===== src/rtl/fp_pkg.sv =====
// Shared floating-point definitions for the single-precision datapath
// (integer converter, adder and later normalisation stages).
package fp_pkg;
    localparam int FP_EXP_W  = 8;
    localparam int FP_MANT_W = 23;
    localparam int FP_BIAS   = 127;

    typedef struct packed {
        logic                 sign;
        logic [FP_EXP_W-1:0]  exp;
        logic [FP_MANT_W-1:0] mant;
    } fp32_t;

    // Exponent of a 32-bit integer whose top set bit is bit 31.
    localparam logic [FP_EXP_W-1:0] I2F_EXP_TOP = FP_EXP_W'(FP_BIAS + 31);
endpackage


===== src/rtl/int_to_fp_if.sv =====
// Stream interface of the integer-to-float converter: one word in, one float out.
interface int_to_fp_if;
    import fp_pkg::*;

    logic        in_vld;
    logic [31:0] in_data;
    logic        out_vld;
    fp32_t       out_data;

    modport master (output in_vld, in_data, input out_vld, out_data);
    modport slave  (input in_vld, in_data, output out_vld, out_data);
endinterface


===== src/rtl/lzc32.sv =====
// Combinational 32-bit leading-zero counter built as a byte-level
// priority tree; output is don't-care (31) for an all-zero input.
module lzc32 (
    input  logic [31:0] din,
    output logic [4:0]  cnt
);
    logic [3:0]      nz;
    logic [3:0][2:0] bcnt;

    // Level 1: per-byte presence flag and leading-zero count.
    always_comb begin
        nz   = '0;
        bcnt = '0;
        for (int b = 0; b < 4; b++) begin
            nz[b]   = |din[8*b +: 8];
            bcnt[b] = 3'd7;
            for (int i = 0; i < 8; i++)
                if (din[8*b + i]) bcnt[b] = 3'(7 - i);
        end
    end

    // Level 2: the most significant non-empty byte wins (scanned last).
    always_comb begin
        cnt = 5'd31;
        for (int b = 0; b < 4; b++)
            if (nz[b]) cnt = {2'(3 - b), bcnt[b]};
    end
endmodule


===== src/rtl/int_to_fp.sv =====
// 4-stage pipelined int32 -> IEEE-754 single converter, round-to-nearest-even.
// Stages: sign/magnitude, leading-zero count, normalise, round and pack.
module int_to_fp
    import fp_pkg::*;
#(
    parameter bit SIGNED = 1'b1
) (
    input  logic       clk,
    input  logic       rst,
    int_to_fp_if.slave io
);
    localparam int STAGES = 4;

    logic [STAGES:1] vld_pipe;

    logic        s1_sign, s1_zero;
    logic [31:0] s1_mag;
    logic        s2_sign, s2_zero;
    logic [31:0] s2_mag;
    logic [4:0]  s2_lz;
    logic        s3_sign, s3_zero;
    logic [30:0] s3_frac;
    logic [7:0]  s3_exp;

    logic [4:0]  lz;
    logic        g, s, l, round_up;
    logic [23:0] mant_inc;
    fp32_t       res;

    lzc32 u_lzc (.din(s1_mag), .cnt(lz));

    // Only valid bits carry reset; a word presented during rst is dropped.
    always_ff @(posedge clk) begin
        if (rst) vld_pipe <= '0;
        else     vld_pipe <= {vld_pipe[STAGES-1:1], io.in_vld};
    end

    assign io.out_vld = vld_pipe[STAGES];

    // Data advances every cycle; -2^31 negates to itself, which is the right magnitude.
    always_ff @(posedge clk) begin
        s1_sign <= SIGNED & io.in_data[31];
        s1_mag  <= (SIGNED && io.in_data[31]) ? -io.in_data : io.in_data;
        s1_zero <= (io.in_data == 32'd0);

        s2_sign <= s1_sign;
        s2_zero <= s1_zero;
        s2_mag  <= s1_mag;
        s2_lz   <= lz;

        s3_sign <= s2_sign;
        s3_zero <= s2_zero;
        s3_frac <= 31'(s2_mag << s2_lz);
        s3_exp  <= I2F_EXP_TOP - {3'b000, s2_lz};
    end

    always_comb begin
        g        = s3_frac[7];
        s        = |s3_frac[6:0];
        l        = s3_frac[8];
        round_up = g & (s | l);
        mant_inc = {1'b0, s3_frac[30:8]} + 24'd1;
        res      = '{sign: s3_sign, exp: s3_exp, mant: s3_frac[30:8]};
        if (round_up) begin
            res.mant = mant_inc[22:0];
            if (mant_inc[23]) res.exp = s3_exp + 8'd1;
        end
        if (s3_zero) res = '0;
    end

    // out_data holds between valid words so consumers see a stable bus.
    always_ff @(posedge clk) begin
        if (rst)                  io.out_data <= '0;
        else if (vld_pipe[STAGES-1]) io.out_data <= res;
    end
endmodule


===== src/flat_wrapper.sv =====
// flat-port wrapper written by rule: the top's interface ports become plain ports
module int_to_fp_flat import fp_pkg::*;
#(
    parameter bit SIGNED = 1'b1
)
  (clk, rst, io_in_vld, io_in_data, io_out_vld, io_out_data);
  int_to_fp_if io_i ();
  input  logic clk;
  input  logic rst;
  input wire logic [$bits(io_i.in_vld)-1:0] io_in_vld;
  input wire logic [$bits(io_i.in_data)-1:0] io_in_data;
  output wire logic [$bits(io_i.out_vld)-1:0] io_out_vld;
  output wire logic [$bits(io_i.out_data)-1:0] io_out_data;
  assign io_i.in_vld = io_in_vld;
  assign io_i.in_data = io_in_data;
  assign io_out_vld = io_i.out_vld;
  assign io_out_data = io_i.out_data;
  int_to_fp #(.SIGNED(SIGNED)) u_core (.clk(clk), .rst(rst), .io(io_i));
endmodule

===== config.mk =====
export PLATFORM = asap7
export DESIGN_NAME = int_to_fp_flat
export DESIGN_NICKNAME = d
export VERILOG_FILES = /design/src/rtl/fp_pkg.sv /design/src/rtl/int_to_fp_if.sv /design/src/rtl/lzc32.sv /design/src/rtl/int_to_fp.sv /design/src/flat_wrapper.sv
export SDC_FILE = /design/constraint.sdc
export NUM_CORES = 1
export LEC_CHECK = 0
export BUFFER_PORTS_ARGS = -buffer_cell BUFx2_ASAP7_75t_R
export CORE_MARGIN = 1
export CORE_UTILIZATION = 46
export CORNER = WC
export DETAILED_ROUTE_END_ITERATION = 16
export GPL_TIMING_DRIVEN = 0
export PLACE_DENSITY = 0.63
export SYNTH_ARGS = -nofsm -noshare
export SYNTH_HDL_FRONTEND = slang
export SYNTH_SLANG_ARGS = --single-unit

===== constraint.sdc =====
# times in ps, capacitances in fF
create_clock -name clk -period 720 [get_ports clk]
set_input_delay 216 -clock clk [delete_from_list [all_inputs] [get_ports clk]]
set_output_delay 216 -clock clk [all_outputs]
set_load 1 [all_outputs]

==> impl_metrics.py, run 1 <==
metrics = {
    "status": {
        "outcome": "finished, final reports clean",
    },
    "hold_path": {
        "hold_class": "register to register",
        "holdPathStages": 1,
        "min_to": "u_core.s2_zero",
        "min_from": "u_core.s1_zero",
    },
    "global_route": {
        "grt_pass1_vias": 6483,
        "grt-ovfl-total": 0,
        "grt_start_max_net_pins": 17,
        "grt_pass1_wl_um": 3050,
        "grtUsageTotal_pct": 8.23,
    },
    "timing": {
        "fin_crit_sh_pct": 77.6,
        "worstMarginPinSlew_ps": 127,
        "setup_viol": 0,
        "tns_ps": 0,
        "finClkSkew_ps": 10.6,
        "worst_hold_slack_ps": 56.7,
        "grt_setup_unrepaired": "false",
        "period_needed_ps": 558,
        "slew_viol_final": 0,
        "max_freq_mhz": 1790,
        "relSlewSlack_pct": 60.3,
        "hold_viol_final": 0,
    },
    "floorplan": {
        "die_h_um": 17.0,
        "dieArea_um2": 288,
        "num_rows": 55,
        "start_util_pct": 46.6,
        "fp.dieW_um": 17.0,
        "core_area_um2": 221,
        "io_pins": 68,
    },
    "clocking": {
        "htreeDepth": 4,
        "insertion_delay_ps": 126,
        "cts_setup_buffers": 0,
        "hold_buffers": 0,
        "clk_transition_reported_paths_ps": 23,
        "cts-root-buf": "BUFx4",
        "cts_tree": "done",
        "cts_buffers": 17,
        "clk_path_buf_depth": 2,
        "ctsResizeCount": 0,
        "cts.sinks": 148,
    },
    "setup_path": {
        "cp-start-kind": "register",
        "crit_buf_inv": 1,
        "slowest_delay_ps": 99,
        "crit_fanout": 7,
        "reg2regPathDepth": 7,
        "r2r-end": "u_core.io.out_data[26]",
        "required_ps": 824,
        "rrSetupSlack_ps": 162,
        "critical_path_class": "register to register",
        "cp_common_cell": "OR4x2",
        "critPathTopFamily": "simple AND/OR/NAND/NOR gates",
        "crit_path_top_delay_cell": "DFFHQNx1",
        "r2r_start": "u_core.s3_frac[8]",
        "end_kind": "register",
        "cp_cell_sequence": "OR3x2 -> OR4x2 -> OR4x2 -> OR3x1 -> XOR2x2 -> AO32x1 -> BUFx2",
        "critPathArrivalTime_ps": 662,
    },
    "power_and_ir_drop": {
        "pwr_density_cell_mw_per_mm2": 4830,
        "p_leak_nw": 1390,
        "p_switching_uw": 155,
        "clkPwrFrac_pct": 33.9,
        "irDropWorstVdd_v": 0.00154,
        "switching_share_pct": 27.4,
        "pwr-share-seq_pct": 43.1,
        "p_int_uw": 409,
        "power_frac_comb_pct": 23.0,
    },
    "final_layout": {
        "regArea_um2": 43.2,
        "instances_no_fill": 997,
        "drive_gt1_share_pct": 42.1,
        "syn_to_final_growth_pct": 13.5,
        "multi_input_area_um2": 51.5,
        "fillers": 1100,
        "final_cell_mix": "148 x DFFHQNx1, 123 x BUFx2, 103 x INVx1, 63 x AND2x2, 56 x NAND2x1",
        "n_antenna_cell": 0,
        "layout.nets": 909,
        "final_common_cell": "DFFHQNx1",
    },
    "yosys": {
        "syn-num-nets": 823,
        "syn-instance-count": 788,
        "synthTopCellsByArea": "DFFHQNx1 42%, AND2x2 5.3%, NAND2x1 4.7%",
        "synth.avg_cell_area_um2": 0.131,
        "ys.flop_type": "DFFHQNx1",
        "ys_async_sr_fraction_pct": 0,
        "ys_seq_elements": 148,
        "syn_area_um2": 103,
        "yosysSeqAreaShare_pct": 41.8,
        "synth_warnings": 1,
        "yosys.cell_types.count": 36,
        "synth_area_leader_cell": "DFFHQNx1",
        "yosysTopAreaCellShare_pct": 41.8,
    },
    "drt": {
        "wl_m3_um": 1040,
        "via_count": 6784,
        "m2Wirelength_um": 690,
        "wl_per_cell_um": 1.92,
        "avgViaCountPerCell": 6.80,
        "dr_wl_m4_um": 130,
        "ant_nets": 0,
        "drt_pass1_iterations": 4,
        "wl_um": 1910,
        "drtIter0Drc": 128,
        "drc": 0,
    },
    "placed_design": {
        "dpl.hpwl_um": 1580,
        "place_inst": 965,
        "port-buffer-count": 67,
        "place_congestion": 0.588,
    },
    "flow_run": {
        "cap_violations": 0,
    },
}
==> worst max path at each step <==
stage / cells past startpoint / slack (ps) / end / startpoint
floorplan: 6 / 117 / u_core.s1_mag[27] / io_in_data[4]
global placement: 7 / 62 / u_core.s1_mag[27] / io_in_data[3]
detailed placement: 7 / 56 / u_core.s1_mag[28] / io_in_data[3]
CTS: 7 / 164 / u_core.io.out_data[26] / u_core.s3_frac[8]
global route: 7 / 149 / u_core.io.out_data[26] / u_core.s3_frac[8]
finish: 7 / 162 / u_core.io.out_data[26] / u_core.s3_frac[8]
==> worst reg2reg max path, stage by stage, from the launching register on <==
cell,delay (ps)
DFFHQNx1,99
OR3x2,78
OR4x2,90
OR4x2,90
OR3x1,63
XOR2x2,56
AO32x1,34
BUFx2,27
==> power by group through the flow <==
stage / logic, mW / registers (mW) / clock network (mW)
CTS: 0.130 / 0.244 / 0.194
floorplan: 0.109 / 0.248 / 0
finish: 0.130 / 0.244 / 0.192
global placement: 0.129 / 0.250 / 0
detailed placement: 0.130 / 0.250 / 0
global route: 0.136 / 0.246 / 0.200
==> through the flow <==
| stage | instance area [µm²] | util, % | worst slack [ps] | total power, mW |
|---|---|---|---|---|
| floorplan | 103 | - | 117 | 0.357 |
| global placement | 111 | 50.3 | 62.5 | 0.379 |
| detailed placement | 111 | 50.3 | 56.4 | 0.380 |
| CTS | 117 | 53.0 | 164 | 0.568 |
| global route | 117 | 53.0 | 149 | 0.582 |
| finish | 117 | 53.0 | 162 | 0.566 |
==> final cells by class <==
type | instances | share of cell area [%]
buffer | 56 | 3.50
clock buffer | 22 | 3.96
clock inverter | 10 | 1.05
inverter | 103 | 3.84
multi-input combinational | 481 | 43.9
sequential | 148 | 36.8
tap | 110 | 2.74
timing repair buffer | 67 | 4.17
==> state kept, by name, summed over array words and instances (netlist names) <==
name and cells:
u_core.s2_zero 1, u_core.s2_sign 1, u_core.s1_mag 32, u_core.s2_mag 31, u_core.io.out_data 32, u_core.s3_zero 1, u_core.s3_sign 1, u_core.s1_zero 1
u_core.s2_lz 5, u_core.vld_pipe 4, u_core.s1_sign 1, u_core.s3_exp 7, u_core.s3_frac 31
==> kinds of logic (layout without fill, tap and decap cells) <==
group                  Yosys count  count (layout)  share of synthesized area (%)
AO/OA/AOI/OAI                  210             210                           23.2
XOR/XNOR                        43              43                           6.69
buffers and inverters          159             258                           8.33
flip-flops                     148             148                           41.8
AND/OR/NAND/NOR                228             228                           20.0
==> routing by layer <==
metal  vias up  share of wire, %  GRT usage, %
M1        2843                 -             -
M6           0                 0             0
M2        3603                36          15.6
M7           -                 0             0
M3         295                54          19.0
M4          43               6.8          2.69
M5           0               2.6          2.25
==> synthesized netlist by cell type, drive strengths merged, types with 3 or more instances <==
master	n
XOR2	25
OR3	43
NOR2	12
XNOR2	18
OAI21	16
AOI211	4
BUF	56
OR5	3
INV	103
AO22	9
DFFHQN	148
AND3	9
OR4	10
AO221	8
OA21	42
AND4	7
OR2	21
OA211	37
AOI21	17
AND5	3
NAND2	56
AND2	63
OA222	4
AO32	28
AO21	40
No activity file was read; power rests on OpenSTA's default activity.
==> run 2, diff against run 1 <==
--- a/config.mk
+++ b/config.mk
@@ -5,13 +5,14 @@
 export SDC_FILE = /design/constraint.sdc
 export NUM_CORES = 1
 export LEC_CHECK = 0
+export ABC_AREA = 1
 export BUFFER_PORTS_ARGS = -buffer_cell BUFx2_ASAP7_75t_R
 export CORE_MARGIN = 1
 export CORE_UTILIZATION = 46
 export CORNER = WC
 export DETAILED_ROUTE_END_ITERATION = 16
 export GPL_TIMING_DRIVEN = 0
-export PLACE_DENSITY = 0.63
+export PLACE_DENSITY = 0.65
 export SYNTH_ARGS = -nofsm -noshare
 export SYNTH_HDL_FRONTEND = slang
 export SYNTH_SLANG_ARGS = --single-unit
==> constraint.sdc (replaced) <==
# times in ps, capacitances in fF
create_clock -name clk -period 510 [get_ports clk]
set_input_delay 153 -clock clk [delete_from_list [all_inputs] [get_ports clk]]
set_output_delay 153 -clock clk [all_outputs]
set_load 1 [all_outputs]
==> impl_metrics.py, run 2 <==
metrics = {
    "placed_design": {
        "place_congestion": 0.562,
        "dpl.hpwl_um": 1700,
        "port-buffer-count": 66,
        "place_ws_ps": -2.51,
    },
    "clocking": {
        "htreeDepth": 4,
        "cts-root-buf": "BUFx4",
        "ctsResizeCount": 0,
        "clk_transition_reported_paths_ps": 22,
        "cts_buffers": 17,
        "cts_tree": "done",
        "cts.sinks": 148,
        "cts_setup_buffers": 0,
        "insertion_delay_ps": 125,
        "clk_path_buf_depth": 2,
        "hold_buffers": 0,
    },
    "yosys": {
        "synth_fa_ha_area_share_pct": 0,
        "synthTopCellsByArea": "DFFHQNx1 36%, NAND2x1 10%, AOI21x1 6.8%",
        "netlist_top_cells_count": "148 x DFFHQNx1, 141 x INVx1, 137 x NAND2x1",
        "syn_area_um2": 119,
        "synth_comb_area_leader": "simple AND/OR/NAND/NOR gates",
        "synth.avg_cell_area_um2": 0.121,
        "synth-compound-area-share_pct": 21.7,
        "yosys.cell_types.count": 38,
        "syn-num-nets": 1017,
        "yosys.area_share.xor_xnor_pct": 4.45,
        "synth_area_leader_cell": "DFFHQNx1",
        "ys.flop_type": "DFFHQNx1",
        "synth_warnings": 1,
        "yosysTopAreaCellShare_pct": 36.3,
        "ys_seq_elements": 148,
        "synth-simple-area-share_pct": 28.6,
        "yosysMostFrequentCell": "DFFHQNx1",
        "yosysSeqAreaShare_pct": 36.3,
        "ys_async_sr_fraction_pct": 0,
        "syn-instance-count": 982,
    },
    "drt": {
        "wl_m3_um": 1110,
        "dr_wl_m4_um": 110,
        "avgViaCountPerCell": 6.07,
        "wl_per_cell_um": 1.69,
        "drt_pass1_iterations": 2,
        "ant_nets": 0,
        "via_count": 7271,
        "m2Wirelength_um": 762,
        "drc": 0,
        "wl_um": 2020,
        "drtIter0Drc": 106,
    },
    "hold_path": {
        "hold_class": "input pin to register",
        "min_from": "io_in_data[31]",
    },
    "setup_path": {
        "r2r-end": "u_core.s3_frac[24]",
        "rrSetupSlack_ps": 78,
        "r2r_start": "u_core.s2_lz[0]",
        "crit_start": "u_core.s2_lz[0]",
        "critPathArrivalTime_ps": 531,
        "end_kind": "register",
        "required_ps": 610,
        "crit_fanout": 10,
        "cp-start-kind": "register",
        "reg2regPathDepth": 11,
        "cp-endpoint": "u_core.s3_frac[24]",
        "critical_path_class": "register to register",
    },
    "power_and_ir_drop": {
        "pwr_density_cell_mw_per_mm2": 6470,
        "irDropWorstVdd_v": 0.00334,
        "p_leak_nw": 1600,
    },
    "final_layout": {
        "fillers": 1430,
        "syn_to_final_growth_pct": 12.5,
        "n_antenna_cell": 0,
        "top_regs": "u_core.io.out_data (32), u_core.s1_mag (32)",
        "utilization_pct": 52.4,
        "final_common_cell": "DFFHQNx1",
        "drive_gt1_share_pct": 27.2,
        "final_cell_mix": "148 x DFFHQNx1, 141 x INVx1, 137 x NAND2x1, 100 x BUFx2, 81 x AO21x1",
        "regArea_um2": 43.2,
        "multi_input_area_um2": 65.2,
        "layout.nets": 1102,
    },
    "global_route": {
        "grtUsageTotal_pct": 7.91,
        "grt_pass1_wl_um": 3310,
        "grt_start_max_net_pins": 17,
        "grt_pass1_vias": 7126,
        "grt-ovfl-total": 0,
    },
    "timing": {
        "relSlewSlack_pct": 61.0,
        "fin_crit_sh_pct": 84.6,
        "grt_setup_unrepaired": "false",
        "hold_viol_final": 0,
        "fin_ws_ps": 78.4,
        "max_freq_mhz": 2320,
        "period_needed_ps": 432,
        "setup_viol": 0,
        "worstMarginPinSlew_ps": 125,
        "slew_viol_final": 0,
        "finClkSkew_ps": 8.36,
    },
    "flow_run": {
        "cap_violations": 0,
    },
    "floorplan": {
        "num_rows": 59,
        "die_h_um": 18.1,
        "io_pins": 68,
        "fp.dieW_um": 18.1,
        "core_area_um2": 255,
        "dieArea_um2": 327,
        "start_util_pct": 46.6,
    },
    "status": {
        "outcome": "finished, final reports clean",
    },
}
[run 2: per-layer routing]
metal  share of wire (%)  track usage [%]  up-vias
M5                   1.9             2.13        0
M1                     -                -     3282
M3                    55             18.0      175
M7                     0                0        -
M4                   5.4             2.37       32
M6                     0                0        0
M2                    38             15.6     3782
[run 2: worst max-delay path, stage by stage (launching register included)]
cell      delay [ps]
DFFHQNx1          91
BUFx12f           40
BUFx12f           30
NAND2x1           18
OA21x2            37
INVx1             14
OAI21x1           33
NAND2x1           22
NAND2x1           28
NAND2x1           22
AO21x1            43
NAND2x2           24
[run 2: worst min path at each step]
stage / cells after the start / end / slack, ps
finish: 1 / u_core.s1_sign / 35
global route: 1 / u_core.s1_sign / 27
CTS: 1 / u_core.s1_mag[0] / 32
detailed placement: 1 / u_core.s2_sign / 63
global placement: 1 / u_core.s2_sign / 63
floorplan: 1 / u_core.s2_mag[0] / 63
[run 2: layout make-up]
| class | count | share of cell area (%) |
|---|---|---|
| Sequential cell | 148 | 32.2 |
| Clock inverter | 5 | 0.338 |
| Clock buffer | 26 | 4.60 |
| Inverter | 147 | 4.89 |
| Timing Repair Buffer | 66 | 3.59 |
| Buffer | 43 | 3.08 |
| Tap cell | 118 | 2.57 |
| Multi-Input combinational cell | 644 | 48.7 |
[run 2: logic make-up after synthesis]
logic type	count (synthesis)
flip-flops	148
AND/OR/NAND/NOR	367
XOR/XNOR	33
AO/OA/AOI/OAI	244
buffers and inverters	190
[run 2: metrics by stage]
step | total power, mW | std cells | TNS [ps] | hold slack, ps | cell area [µm²]
2_1_floorplan | 0.533 | 982 | 0 | 62.6 | 119
3_3_place_gp | 0.564 | 1166 | -0.776 | 63.2 | 127
3_5_place_dp | 0.565 | 1166 | -4.50 | 63.4 | 127
4_1_cts | 0.872 | 1197 | 0 | 31.5 | 134
5_1_grt | 0.894 | 1197 | 0 | 27.1 | 134
6_report | 0.867 | 1197 | 0 | 34.9 | 134
[run 2: power by group]
part | total (mW) | switching, mW | leakage, nW | internal, mW
registers | 0.343 | 0.0243 | 438 | 0.318
clock network | 0.311 | 0.105 | 138 | 0.206
logic | 0.213 | 0.115 | 1020 | 0.0965
==> run 3, diff against run 2 <==
--- a/config.mk
+++ b/config.mk
@@ -5,14 +5,14 @@
 export SDC_FILE = /design/constraint.sdc
 export NUM_CORES = 1
 export LEC_CHECK = 0
-export ABC_AREA = 1
+export ABC_AREA = 0
 export BUFFER_PORTS_ARGS = -buffer_cell BUFx2_ASAP7_75t_R
 export CORE_MARGIN = 1
 export CORE_UTILIZATION = 46
 export CORNER = WC
 export DETAILED_ROUTE_END_ITERATION = 16
 export GPL_TIMING_DRIVEN = 0
-export PLACE_DENSITY = 0.65
+export PLACE_DENSITY = 0.63
 export SYNTH_ARGS = -nofsm -noshare
 export SYNTH_HDL_FRONTEND = slang
 export SYNTH_SLANG_ARGS = --single-unit
==> constraint.sdc (replaced) <==
# times in ps, capacitances in fF
create_clock -name clk -period 420 [get_ports clk]
set_input_delay 126 -clock clk [delete_from_list [all_inputs] [get_ports clk]]
set_output_delay 126 -clock clk [all_outputs]
set_load 1 [all_outputs]
==> impl_metrics.py, run 3 (synthesized netlist as in run 1, its figures left out) <==
metrics = {
    "status": {
        "outcome": "finished with violations",
        "violations": "setup timing",
    },
    "floorplan": {
        "num_rows": 55,
        "dieArea_um2": 288,
        "core_area_um2": 221,
        "die_h_um": 17.0,
        "io_pins": 68,
        "fp.dieW_um": 17.0,
        "start_util_pct": 46.6,
    },
    "timing": {
        "hold_viol_final": 0,
        "period_needed_ps": 491,
        "fin_crit_sh_pct": 117,
        "grt_setup_unrepaired": "true",
        "max_freq_mhz": 2030,
        "fin_ws_ps": -71.4,
        "relSlewSlack_pct": 67.2,
        "worstMarginPinSlew_ps": 105,
        "setup_viol": 38,
        "worst_hold_slack_ps": 12.2,
        "finClkSkew_ps": 9.53,
        "slew_viol_final": 0,
        "tns_ps": -870,
    },
    "setup_path": {
        "cp_cell_sequence": "OR4x1 -> OR4x2 -> OR4x2 -> OR3x2 -> BUFx3 -> OAI21x1 -> AO32x1",
        "crit_buf_inv": 1,
        "critical_path_class": "register to register",
        "cp-start-kind": "register",
        "critPathArrivalTime_ps": 592,
        "slowest_delay_ps": 82,
        "crit_path_top_delay_cell": "DFFHQNx1",
        "crit_fanout": 4,
        "end_kind": "register",
        "critPathTopFamily": "simple AND/OR/NAND/NOR gates",
        "cp_common_cell": "OR4x2",
        "required_ps": 521,
    },
    "global_route": {
        "grt-ovfl-total": 0,
        "grt_pass1_wl_um": 3130,
        "grt_start_max_net_pins": 17,
        "grtUsageTotal_pct": 8.52,
        "grt_pass1_vias": 6654,
    },
    "drt": {
        "drt_pass1_iterations": 4,
        "avgViaCountPerCell": 6.74,
        "drc": 0,
        "via_count": 6929,
        "wl_per_cell_um": 1.93,
        "drtIter0Drc": 139,
        "ant_nets": 0,
        "wl_um": 1990,
    },
    "final_layout": {
        "final_cell_mix": "148 x DFFHQNx1, 120 x BUFx2, 100 x INVx1, 62 x AND2x2, 51 x NAND2x1",
        "top_regs": "u_core.io.out_data (32), u_core.s1_mag (32)",
        "design_area_um2": 124,
        "utilization_pct": 56.0,
        "drive_gt1_share_pct": 45.4,
        "syn_to_final_growth_pct": 20.1,
        "layout.nets": 940,
        "n_antenna_cell": 0,
        "instances_no_fill": 1028,
        "final_common_cell": "DFFHQNx1",
    },
    "clocking": {
        "insertion_delay_ps": 126,
        "cts-root-buf": "BUFx4",
        "hold_buffers": 0,
        "cts_buffers": 17,
        "clk_path_buf_depth": 2,
        "cts_tree": "done",
        "cts.sinks": 148,
        "htreeDepth": 4,
        "clk_transition_reported_paths_ps": 26,
    },
    "placed_design": {
        "place_congestion": 0.588,
        "dpl_cell_area_um2": 112,
        "place_ws_ps": -154,
        "dpl.hpwl_um": 1560,
        "place_inst": 965,
        "port-buffer-count": 67,
    },
    "flow_run": {
        "cap_violations": 0,
    },
    "power_and_ir_drop": {
        "irDropWorstVdd_v": 0.00299,
        "pwr-share-seq_pct": 39.6,
        "clkPwrFrac_pct": 35.2,
        "p_int_uw": 763,
        "pwr_density_cell_mw_per_mm2": 8430,
        "total_power_mw": 1.05,
        "p_leak_nw": 1500,
        "p_switching_uw": 282,
        "switching_share_pct": 26.9,
        "power_frac_comb_pct": 25.2,
    },
    "hold_path": {
        "hold_class": "input pin to register",
    },
}
-- run 3: area by class of cell --
cell class / count / area (µm²)
fill: 1105 / 97.3
multi-input combinational: 481 / 52.0
sequential: 148 / 43.2
timing repair buffer: 117 / 9.59
clock buffer: 23 / 5.39
inverter: 103 / 4.58
buffer: 37 / 3.89
tap: 110 / 3.21
clock inverter: 9 / 2.23
-- run 3: what timing repair did --
item / 4_1_cts / 5_1_grt
setup buffers: 36 / 11
gates resized for setup: 51 / 21
pin swaps: 30 / 26
endpoints found under the setup margin: 50 / 44
cloned: 4 / 1
-- run 3: power by group through the flow --
stage | clock (mW) | combinational [mW] | sequential [mW]
2_1_floorplan | 0 | 0.188 | 0.424
3_3_place_gp | 0 | 0.222 | 0.428
3_5_place_dp | 0 | 0.223 | 0.429
4_1_cts | 0.373 | 0.250 | 0.414
5_1_grt | 0.386 | 0.274 | 0.417
6_report | 0.369 | 0.263 | 0.414
-- run 3: final timing paths --
| kind | startpoint | endpoint | slack (ps) | depth (start not counted) |
|---|---|---|---|---|
| worst min register to register | u_core.s2_sign | u_core.s3_sign | 58 | 1 |
| worst max register to register | u_core.s3_frac[16] | u_core.io.out_data[30] | -71 | 7 |
| worst max-delay path | u_core.s3_frac[16] | u_core.io.out_data[30] | -71 | 7 |
| worst min-delay path | io_in_data[0] | u_core.s1_mag[0] | 12 | 1 |
-- run 3: layer usage --
layer | vias up | wire [µm] | share of wire (%) | GRT usage (%)
M1 | 2905 | - | - | -
M2 | 3655 | 689 | 35 | 15.9
M3 | 300 | 1080 | 55 | 19.5
M4 | 69 | 133 | 6.7 | 2.82
M5 | 0 | 80 | 4.0 | 2.76
M6 | 0 | 0 | 0 | 0
M7 | - | 0 | 0 | 0
